<file path="src/rtl/xy_lane_dispatch.sv">
// xy_lane_dispatch: round-robin fan-out of x/y pairs to four lanes, each with a
// one-entry output register. A lane-order FIFO records the dispatch order so a
// downstream 4:1 select can recombine results in arrival order.
module xy_lane_dispatch #(
    parameter int unsigned W           = 19,
    parameter int unsigned ORDER_DEPTH = 8
) (
    input  logic         clk_in,
    input  logic         rst_in,
    input  logic [W-1:0] x_in,
    input  logic [W-1:0] y_in,
    input  logic         valid_in,
    output logic         ready_out,
    output logic [W-1:0] x0_out,
    output logic [W-1:0] x1_out,
    output logic [W-1:0] x2_out,
    output logic [W-1:0] x3_out,
    output logic [W-1:0] y0_out,
    output logic [W-1:0] y1_out,
    output logic [W-1:0] y2_out,
    output logic [W-1:0] y3_out,
    output logic         valid0_out,
    output logic         valid1_out,
    output logic         valid2_out,
    output logic         valid3_out,
    input  logic         ready0_in,
    input  logic         ready1_in,
    input  logic         ready2_in,
    input  logic         ready3_in,
    output logic [1:0]   sel_out,
    output logic         sel_valid_out,
    input  logic         sel_ready_in
);

    localparam int unsigned AW = $clog2(ORDER_DEPTH);
    localparam int unsigned CW = AW + 1;

    logic [1:0]    ptr;
    logic [3:0]    full;
    logic [3:0]    lane_rdy;
    logic [W-1:0]  xr [4];
    logic [W-1:0]  yr [4];

    logic [1:0]    mem [ORDER_DEPTH];
    logic [AW-1:0] rd_ptr;
    logic [AW-1:0] wr_ptr;
    logic [AW-1:0] rd_next;
    logic [CW-1:0] count;
    logic [CW-1:0] count_next;
    logic [1:0]    sel_q;

    logic          accept;
    logic          pop;

    assign lane_rdy = {ready3_in, ready2_in, ready1_in, ready0_in};

    assign sel_valid_out = (count != '0);
    assign sel_out       = sel_q;
    assign pop           = sel_valid_out && sel_ready_in;

    // Stall on the pointed-to lane only (strict order); a pop frees a slot for a push.
    assign ready_out = (!full[ptr] || lane_rdy[ptr]) &&
                       ((count < CW'(ORDER_DEPTH)) || pop);
    assign accept    = valid_in && ready_out;

    assign x0_out = xr[0];
    assign x1_out = xr[1];
    assign x2_out = xr[2];
    assign x3_out = xr[3];
    assign y0_out = yr[0];
    assign y1_out = yr[1];
    assign y2_out = yr[2];
    assign y3_out = yr[3];
    assign valid0_out = full[0];
    assign valid1_out = full[1];
    assign valid2_out = full[2];
    assign valid3_out = full[3];

    // Next read pointer and occupancy of the order FIFO.
    always_comb begin
        rd_next    = pop ? rd_ptr + AW'(1) : rd_ptr;
        count_next = count;
        case ({accept, pop})
            2'b10:   count_next = count + CW'(1);
            2'b01:   count_next = count - CW'(1);
            default: count_next = count;
        endcase
    end

    // Lane registers: load on dispatch to this lane, clear full flag on drain.
    always_ff @(posedge clk_in) begin
        if (rst_in) begin
            full <= '0;
            for (int unsigned k = 0; k < 4; k++) begin
                xr[k] <= '0;
                yr[k] <= '0;
            end
        end else begin
            for (int unsigned k = 0; k < 4; k++) begin
                if (accept && ptr == 2'(k)) begin
                    full[k] <= 1'b1;
                    xr[k]   <= x_in;
                    yr[k]   <= y_in;
                end else if (full[k] && lane_rdy[k]) begin
                    full[k] <= 1'b0;
                end
            end
        end
    end

    // Order FIFO storage; contents are don't-care while not counted.
    always_ff @(posedge clk_in) begin
        if (!rst_in && accept) begin
            mem[wr_ptr] <= ptr;
        end
    end

    // Round-robin pointer, FIFO pointers/count and registered head.
    // The head register is loaded with the entry that will be at the front after
    // this edge, bypassing the write when that entry is the one being pushed, so
    // sel_out holds its last value once the FIFO empties.
    always_ff @(posedge clk_in) begin
        if (rst_in) begin
            ptr    <= '0;
            rd_ptr <= '0;
            wr_ptr <= '0;
            count  <= '0;
            sel_q  <= '0;
        end else begin
            if (accept) begin
                ptr    <= ptr + 2'd1;
                wr_ptr <= wr_ptr + AW'(1);
            end
            rd_ptr <= rd_next;
            count  <= count_next;
            if (count_next != '0) begin
                sel_q <= (accept && wr_ptr == rd_next) ? ptr : mem[rd_next];
            end
        end
    end

endmodule

</file>
<file path="config.mk">
export PLATFORM = asap7
export DESIGN_NAME = xy_lane_dispatch
export DESIGN_NICKNAME = d
export VERILOG_FILES = /design/src/rtl/xy_lane_dispatch.sv
export SDC_FILE = /design/constraint.sdc
export NUM_CORES = 1
export LEC_CHECK = 0
export BUFFER_PORTS_ARGS = -buffer_cell BUFx2_ASAP7_75t_R
export CAP_MARGIN = 25
export CORE_MARGIN = 2
export CORE_UTILIZATION = 40
export CORNER = TC
export CTS_CLUSTER_SIZE = 24
export DETAILED_ROUTE_END_ITERATION = 12
export MAX_ROUTING_LAYER = M5
export PLACE_DENSITY = 0.66
export REMOVE_ABC_BUFFERS = 1
export SETUP_SLACK_MARGIN = 20.0
export SLEW_MARGIN = 15
export SYNTH_ARGS = -nofsm -noshare
export SYNTH_HDL_FRONTEND = slang
export SYNTH_SLANG_ARGS = --single-unit
</file>
<file path="constraint.sdc">
# times in ps, capacitances in fF
create_clock -name clk_in -period 429 [get_ports clk_in]
set_clock_uncertainty 20 [all_clocks]
set_input_delay 21.45 -clock clk_in [delete_from_list [all_inputs] [get_ports clk_in]]
set_output_delay 21.45 -clock clk_in [all_outputs]
set_load 5 [all_outputs]
</file>
==> summary.md, run 1 <==
| Metric | Value |
|---|---|
| Residual DRC | 0 |
| GP Congestion | 0.625 |
| Horiz. Die Dim | 20.0 um |
| First-pass DRT Iterations | 4 |
| Pre-CTS WS | 20.4 ps |
| Share of cells above drive strength 1 | 47.4% |
| IO Pins | 206 |
| Crit. End Element | register |
| Commonest non-fill, non-tap cell in the layout | BUFx2 |
| Final nets | 1186 |
| Critical Path Fanout Max | 5 |
| Critical path, cell by cell | OR3x1 > OA211x2 > OAI21x1 > AND2x2 > FAx1 > BUFx3 > AND3x1 > OA21x2 > OR3x1 > AND5x1 > AO21x2 |
| Avg Inst Size Synth | 0.142 um2 |
| Initial Utilization | 41.2% |
| Final slew viol count | 0 |
| Fin. Hold Viols | 0 |
| DR vias | 8610 |
| Critical Path AT | 461 ps |
| PostCTS Resize Cnt | 0 |
| Overflow after GRT | 0 |
| Hold slack | 3.50 ps |
| Root Buffer | BUFx4 |
| Detailed placement HPWL | 1950 um |
| Status | completed |
| Final setup viols | 0 |
| Synth Flop Type | DFFHQNx1 |
| Max-cap violations | 0 |
| Least-Margin Pin Slew | 110 ps |
| Deepest clock path buffer count | 2 |
| Most frequent cells in the layout | 416 x BUFx2, 186 x DFFHQNx1, 173 x INVx1 |
| Row cnt | 58 |
| Pwr dens | 10400 nW/um2 |
| Slew HR | 65.7% |
| First-pass GRT wire length | 4350 um |
| Clk slew on worst S/H paths | 21 ps |
| Buffers plus inverters on the worst setup path | 1 |
| # fillers | 1151 |
| Worst setup SP type | register |
| Starting DRT DRC Count | 262 |
| WL M4 | 430 um |
| Final Critical Period | 409 ps |
| Total track usage | 11.0% |
| Largest net degree at the start of global routing | 40 |
| IO Port Bufs | 205 |
| Max frequency | 2440 MHz |
| Worst vdd ir | 5.22 mV |
| CP Data Required Time | 481 ps |
| Critical path class | reg -> reg |
| Worst path max stage delay | 65 ps |
| RSZ-0062 raised after global routing | true |
| Most common cell on crit path | OR3x1 |
| Worst-skew pair later-pin latency | 86 ps |
| CTS sink cnt | 186 |
| Sequential area share after synthesis | 52.8% |
| Mapped cell area | 103 um2 |
| Total CTS buffers | 17 |
| Vias per Instance | 6.79 |
| Async SR Flop Fraction | 0% |
| Ant diodes | 0 |
| M2 WL | 1050 um |
| Synth warn | 1 |
| Leakage | 131 nW |
| Core ar. | 249 um2 |
| Total power after layout | 0.00148 W |
| CTS H-tree lvls | 4 |
| Top delay family on crit path | simple AND/OR/NAND/NOR gates |
| Routed wire length | 2930 um |
| R2R depth | 11 |
| CTS tree | built |
| Crit path max-delay cell type | DFFHQNx1 |
| Final worst-path cycle share | 95.4% |
| DR WL/cell | 2.31 um |
| Worst min path class | in -> reg |
| Post-route ant nets | 0 |
| Die Y | 20.0 um |
| Vias in the first global route | 7751 |
| Synth cell types | 40 |
| Die area | 401 um2 |
| Mapped Cells | 726 |
| Yosys reg bits | 186 |
| Final WS setup | 19.8 ps |
| M3 WL | 1310 um |
| Critical path depth in cells | 11 |
| Syn-to-layout area delta | 38.3% |
| Hold Path Stages | 6 |
[routing by layer]
layer  part of all wire, %  vias to the layer above  global-route usage, %
M5                     4.6                        0                   2.54
M6                       0                        0                      -
M4                      15                      114                   5.48
M3                      45                      630                   16.0
M7                       0                        -                      -
M2                      36                     4583                   17.6
M1                       -                     3283                      -
[area by class of cell]
type                            count  area [um2]  area share (%)
Clock inverter                     14        3.69            2.60
Sequential cell                   186        54.2            38.2
Timing Repair Buffer              444        32.9            23.1
Multi-Input combinational cell    315        36.7            25.8
Tap cell                          116        3.38            2.38
Clock buffer                       18        3.57            2.51
Inverter                          175        7.68            5.41
[state kept, by name, summed over array words and instances, names as in the netlist]
name	cells
rd_ptr	3
sel_out	2
full	4
xr	76
yr	76
count	4
ptr	2
mem	16
wr_ptr	3
[Yosys cell counts, drive strengths merged (6+ instances only)]
master / instances / area, um2
DFFHQN: 186 / 54.2
AO32: 39 / 4.55
AND3: 17 / 1.49
AO21: 9 / 0.816
OA211: 6 / 0.700
INV: 175 / 7.68
XNOR2: 8 / 1.28
OR4: 10 / 1.04
NAND2: 21 / 1.90
BUF: 50 / 4.18
NOR2: 7 / 0.612
OA21: 22 / 2.25
AND2: 14 / 1.22
AOI21: 9 / 1.05
AO22: 120 / 15.7
[power by group]
| group | switching, W | internal (W) |
|---|---|---|
| Combinational | 0.000226 | 0.000190 |
| Clock | 0.000236 | 0.000202 |
| Sequential | 0.0000257 | 0.000600 |
| Total | 0.000488 | 0.000992 |
[through the flow]
| step | util, % | instance area [um2] | instances | TNS [ps] |
|---|---|---|---|---|
| floorplan | - | 98.6 | 676 | -2550 |
| global placement | 47.8 | 119 | 1021 | 0 |
| detailed placement | 47.8 | 119 | 1021 | 0 |
| CTS | 56.9 | 142 | 1265 | 0 |
| global route | 57.0 | 142 | 1268 | 0 |
| finish | 57.0 | 142 | 1268 | 0 |
[repair_timing]
item / 4_1_cts / 5_1_grt
hold buffers: 211 / 0
pin swaps: 7 / 5
endpoints found under the setup margin: 2 / 8
cloned: 0 / 0
setup buffers: 1 / 3
endpoints found under the hold margin: 166 / 0
[worst min-delay path, cell delays in order]
cell	delay, ps
BUFx2	15
BUFx2	17
BUFx2	17
BUFx2	17
BUFx2	20
AO22x1	20
[final timing paths]
check | end | start | slack, ps
max | sel_out[0]$_SDFFE_PP0P_ | ptr[0]$_SDFFE_PP0P_ | 20
max reg2reg | sel_out[0]$_SDFFE_PP0P_ | ptr[0]$_SDFFE_PP0P_ | 20
min | xr[1][18]$_SDFFCE_PN0P_ | x_in[18] | 4
min reg2reg | mem[7][1]$_DFFE_PP_ | mem[7][1]$_DFFE_PP_ | 32
[cell families after synthesis]
group	share of synthesized area (%)
and+or+nand+nor	8.17
adders and majority gates	0.199
buffers and inverters	11.5
xor gates and xnor gates	1.40
DFF	52.8
AOI/OAI and AO/OA	25.9
Note: power is estimated with default switching activity, not from simulation.
==> run 2, diff against run 1 <==
--- a/config.mk
+++ b/config.mk
@@ -7,7 +7,7 @@
 export LEC_CHECK = 0
 export BUFFER_PORTS_ARGS = -buffer_cell BUFx2_ASAP7_75t_R
 export CAP_MARGIN = 25
-export CORE_MARGIN = 2
+export CORE_MARGIN = 1.5
 export CORE_UTILIZATION = 40
 export CORNER = TC
 export CTS_CLUSTER_SIZE = 24
==> run 2 against run 1 <==
Effect of this change:
- via count down 0.78%
- critical path depth fell by 1
- maximum frequency decreased by 0.18%
- power grew 3.2%
- design area up 1.5%
- register-to-register slack hardly changed
- final cell count grew 1.2%
- non-clock buffer count rose by 15
- highest routed layer unchanged
==> summary.md, run 2 (synthesized netlist as in run 1, its figures left out) <==
| Metric | Value |
|---|---|
| Total CTS buffers | 17 |
| Critical Path AT | 464 ps |
| Detailed placement HPWL | 1900 um |
| Worst setup path startpoint | ptr[0]$_SDFFE_PP0P_ |
| Worst path max stage delay | 63 ps |
| # fillers | 1194 |
| Final WS setup | 19.0 ps |
| Status | completed |
| Worst vdd ir | 4.52 mV |
| Vias in the first global route | 7905 |
| Final slew viol count | 0 |
| CTS tree | built |
| DR WL/cell | 2.21 um |
| Worst-skew pair later-pin latency | 87 ps |
| Utilization after layout | 57.6% |
| Pre-CTS WS | 20.3 ps |
| Total track usage | 12.0% |
| Critical Path Fanout Max | 4 |
| Ant diodes | 0 |
| Worst setup SP type | register |
| IO Port Bufs | 205 |
| GP Congestion | 0.618 |
| Routed wire length | 2840 um |
| Clk slew on worst S/H paths | 21 ps |
| Residual DRC | 0 |
| Final worst-path cycle share | 95.6% |
| Most frequent cells in the layout | 426 x BUFx2, 186 x DFFHQNx1, 173 x INVx1 |
| Initial Utilization | 41.1% |
| Final nets | 1201 |
| Row cnt | 58 |
| Hold Crit Start | x_in[10] |
| Die area | 362 um2 |
| Commonest non-fill, non-tap cell in the layout | BUFx2 |
| First-pass DRT Iterations | 4 |
| CTS H-tree lvls | 4 |
| Origin of the critical flop-to-flop path | ptr[0]$_SDFFE_PP0P_ |
| Die Y | 19.0 um |
| PostCTS Resize Cnt | 0 |
| Core ar. | 250 um2 |
| Crit. End Element | register |
| Horiz. Die Dim | 19.0 um |
| CP Data Required Time | 483 ps |
| Starting DRT DRC Count | 158 |
| First-pass GRT wire length | 4260 um |
| RSZ-0062 raised after global routing | true |
| Max-cap violations | 0 |
| Deepest clock path buffer count | 2 |
| Root Buffer | BUFx4 |
| Share of cells above drive strength 1 | 48.1% |
| Worst min path class | in -> reg |
| Most common cell on crit path | OR3x1 |
| Least-Margin Pin Slew | 95.0 ps |
| IO Pins | 206 |
| Critical path class | reg -> reg |
| Slew HR | 70.3% |
| CTS sink cnt | 186 |
| Post-route non-filler standard cell count | 1283 |
| Final setup viols | 0 |
| Leading registers by flop count | xr (76), yr (76), mem (16) |
| Fin. Hold Viols | 0 |
| Syn-to-layout area delta | 40.4% |
| Largest net degree at the start of global routing | 40 |
| Final Critical Period | 410 ps |
| Critical path, cell by cell | OR3x1 > OA211x2 > OAI21x1 > AND2x2 > FAx1 > AND3x1 > OA21x2 > OR3x1 > NAND3x1 > AO21x2 |
| Max frequency | 2440 MHz |
| Post-route ant nets | 0 |
| Vias per Instance | 6.66 |
| DR vias | 8543 |
| Overflow after GRT | 0 |
| Placed Cells incl. Taps | 1025 |
| Crit path max-delay cell type | FAx1 |
| Leakage | 133 nW |
| Pwr dens | 10600 nW/um2 |
-- run 2: cell types whose count changed in the layout (fill, tap and decap cells not counted), sizes merged --
cell     delta
BUF        +15
INV         -3
CKINVDC     +3
-- run 2: metal layers --
layer | GRT usage (%) | up-vias | routed length (um)
M2 | 19.7 | 4485 | 1040
M1 | - | 3313 | -
M5 | 2.78 | 0 | 119
M3 | 17.2 | 610 | 1250
M6 | - | 0 | 0
M7 | - | - | 0
M4 | 5.83 | 135 | 423
-- run 2: critical path: cells and delay by family (launching register included) --
kind	cells	cell delay, ps
simple gates	5	146
compound gates	4	105
fa+ha+maj	1	63
flops	1	63
-- run 2: worst paths after layout --
| path | end | slack, ps | cells after the start |
|---|---|---|---|
| worst max-delay path | sel_out[0]$_SDFFE_PP0P_ | 19 | 10 |
| worst min-delay path | xr[3][10]$_SDFFCE_PN0P_ | 3 | 6 |
| worst max register to register | sel_out[0]$_SDFFE_PP0P_ | 19 | 10 |
| worst min register to register | mem[1][0]$_DFFE_PP_ | 32 | 1 |
-- run 2: through the flow --
step	setup TNS, ps	total power, W	hold slack [ps]	instance area [um2]
global placement	0	0.00102	29.1	119
floorplan	-2550	0.000916	-1.14	98.6
finish	0	0.00153	3.29	144
detailed placement	0	0.00102	29.4	119
CTS	0	0.00152	0.0240	144
global route	0	0.00157	0.266	144
-- run 2: area by class of cell --
| cell class | count | area (um2) | area share [%] |
|---|---|---|---|
| multi-input combinational | 315 | 36.7 | 25.4 |
| clock buffer | 18 | 3.81 | 2.64 |
| timing repair buffer | 459 | 33.9 | 23.5 |
| clock inverter | 14 | 4.58 | 3.17 |
| sequential | 186 | 54.2 | 37.6 |
| tap | 116 | 3.38 | 2.34 |
| inverter | 175 | 7.68 | 5.32 |
-- run 2: repair_timing --
action / 4_1_cts / 5_1_grt
pin swaps: 1 / 2
hold buffers: 215 / 6
setup buffers: 2 / 3
endpoints found under the setup margin: 1 / 2
hold endpoints to repair: 166 / 8
-- run 2: power by group --
group | switching, W | internal (W) | leakage (nW)
logic | 0.000227 | 0.000195 | 83.3
registers | 0.0000254 | 0.000600 | 41.1
clock network | 0.000255 | 0.000224 | 9.10
total | 0.000508 | 0.00102 | 133
==> run 3, diff against run 2 <==
--- a/config.mk
+++ b/config.mk
@@ -13,7 +13,6 @@
 export CTS_CLUSTER_SIZE = 24
 export DETAILED_ROUTE_END_ITERATION = 12
 export MAX_ROUTING_LAYER = M5
-export PLACE_DENSITY = 0.66
 export REMOVE_ABC_BUFFERS = 1
 export SETUP_SLACK_MARGIN = 20.0
 export SLEW_MARGIN = 15
==> constraint.sdc (replaced) <==
# times in ps, capacitances in fF
create_clock -name clk_in -period 520 [get_ports clk_in]
set_clock_uncertainty 20 [all_clocks]
set_input_delay 26 -clock clk_in [delete_from_list [all_inputs] [get_ports clk_in]]
set_output_delay 26 -clock clk_in [all_outputs]
set_load 5 [all_outputs]
==> run 3 against run 2 <==
Effect of this change:
- design area fell by 2.0%
- clock-buffer cell count fell by 1
- global-route usage fell by 0.17 points
- final cell count fell by 2.1%
- wire length fell by 1.3%
- combinational power fell by 24%
- critical path type unchanged
- critical endpoint unchanged
- largest cell class unchanged
- largest power group unchanged
- highest routed layer unchanged
==> summary.md, run 3 (synthesized netlist as in run 1, its figures left out) <==
| Metric | Value |
|---|---|
| Worst min path class | in -> reg |
| Worst path max stage delay | 80 ps |
| Utilization after layout | 56.5% |
| Detailed placement HPWL | 1810 um |
| Fin. Hold Viols | 0 |
| IO Port Bufs | 205 |
| R2R depth | 10 |
| M2 WL | 1090 um |
| Most common cell on crit path | OR3x1 |
| Root Buffer | BUFx4 |
| Status | completed |
| WL M4 | 365 um |
| Least-Margin Pin Slew | 161 ps |
| Critical Path AT | 511 ps |
| Residual DRC | 0 |
| CTS H-tree lvls | 4 |
| Final worst-path cycle share | 86.8% |
| Critical path class | reg -> reg |
| Critical path, cell by cell | OR3x1 > OA211x2 > OAI21x1 > AND2x2 > FAx1 > AND3x1 > OA21x2 > OR3x1 > AND5x1 > AO21x2 |
| Die area | 362 um2 |
| DR WL/cell | 2.23 um |
| M3 WL | 1230 um |
| Core ar. | 250 um2 |
| Buffers plus inverters on the worst setup path | 0 |
| Commonest non-fill, non-tap cell in the layout | BUFx2 |
| Total track usage | 11.9% |
| Leading registers by flop count | xr (76), yr (76), mem (16) |
| Vias in the first global route | 7636 |
| Post-route ant nets | 0 |
| Slew HR | 49.8% |
| Critical path depth in cells | 10 |
| Horiz. Die Dim | 19.0 um |
| First-pass DRT Iterations | 4 |
| Overflow after GRT | 0 |
| Final setup viols | 0 |
| Crit. End Element | register |
| Largest net degree at the start of global routing | 41 |
| Top delay family on crit path | simple AND/OR/NAND/NOR gates |
| # Post-CTS Setup Buffers | 0 |
| Leakage | 130 nW |
| # fillers | 1231 |
| Crit path max-delay cell type | DFFHQNx1 |
| Max frequency | 2220 MHz |
| Clk slew on worst S/H paths | 26 ps |
| RSZ-0062 raised after global routing | false |
| Vias per Instance | 6.62 |
| Ant diodes | 0 |
| Placed Cells incl. Taps | 1008 |
| Syn-to-layout area delta | 37.6% |
| Die Y | 19.0 um |
| Final nets | 1174 |
| Initial Utilization | 41.1% |
| Row cnt | 58 |
| Final slew viol count | 0 |
| Placed instance area | 118 um2 |
| Final Critical Period | 451 ps |
| Routed wire length | 2800 um |
| TNS Setup | 0 ps |
| Critical Path Fanout Max | 10 |
| First-pass GRT wire length | 4170 um |
| Starting DRT DRC Count | 162 |
| CTS tree | built |
| Deepest clock path buffer count | 2 |
| Total CTS buffers | 17 |
| Final instance area | 141 um2 |
| CP Data Required Time | 580 ps |
| Pwr dens | 8610 nW/um2 |
| Worst vdd ir | 4.25 mV |
| Share of cells above drive strength 1 | 46.8% |
| IO Pins | 206 |
| Post-route non-filler standard cell count | 1256 |
| CTS sink cnt | 186 |
| GP Congestion | 0.600 |
| DR vias | 8309 |
| Most frequent cells in the layout | 421 x BUFx2, 186 x DFFHQNx1, 173 x INVx1 |
| Worst-skew pair later-pin latency | 86 ps |
| Hold Path Stages | 6 |
| Worst setup SP type | register |
| Max-cap violations | 0 |
| Top layer in use | M5 |
## run 3: cell count changes in the layout (fill, tap and decap cells not counted), sizes merged
cell | previous run | this run
INV | 177 | 180
CKINVDC | 12 | 10
BUF | 477 | 449
## run 3: layout make-up
type	count	area [um2]	share of cell area (%)
clock buffer	17	3.37	2.38
clock inverter	15	4.37	3.09
inverter	175	7.68	5.43
multi-input combinational	315	36.7	25.9
sequential	186	54.2	38.4
tap	116	3.38	2.39
timing repair buffer	432	31.7	22.4
## run 3: worst reg2reg max path: cells and delay by family (launching register included)
kind	cells	stage delay, ps
adder cells (fa/ha/maj)	1	62
AO/OA/AOI/OAI	4	120
AND/OR/NAND/NOR	5	163
flip-flops	1	80
## run 3: layer usage
metal / up-vias / track usage, %
M7: - / -
M3: 533 / 16.4
M6: 0 / -
M4: 134 / 5.68
M5: 0 / 2.71
M2: 4383 / 20.2
M1: 3259 / -
## run 3: worst paths after layout
| check | slack, ps | to | start |
|---|---|---|---|
| worst max-delay path | 69 | sel_out[0]$_SDFFE_PP0P_ | ptr[0]$_SDFFE_PP0P_ |
| worst min-delay path | 6 | xr[1][18]$_SDFFCE_PN0P_ | x_in[18] |
| worst max register to register | 69 | sel_out[0]$_SDFFE_PP0P_ | ptr[0]$_SDFFE_PP0P_ |
| worst min register to register | 35 | mem[7][0]$_DFFE_PP_ | mem[7][0]$_DFFE_PP_ |
## run 3: what timing repair did
item | CTS | global route
gates resized for setup | 0 | 0
hold buffers | 209 | 7
endpoints found under the hold margin | 166 | 3
endpoints found under the setup margin | 0 | 0
## run 3: power by group
part	total (W)	internal, W	switching [W]
clock network	0.000376	0.000166	0.000211
registers	0.000521	0.000495	0.0000263
logic	0.000320	0.000144	0.000176
## run 3: metrics by stage
step | hold slack [ps] | setup WS, ps | total power (W)
6_report | 6.08 | 68.6 | 0.00122
3_5_place_dp | 33.0 | 71.2 | 0.000832
5_1_grt | 0.794 | 46.5 | 0.00125
3_3_place_gp | 33.4 | 78.7 | 0.000832
2_1_floorplan | 3.41 | 68.3 | 0.000756
4_1_cts | -23.4 | 67.4 | 0.00122
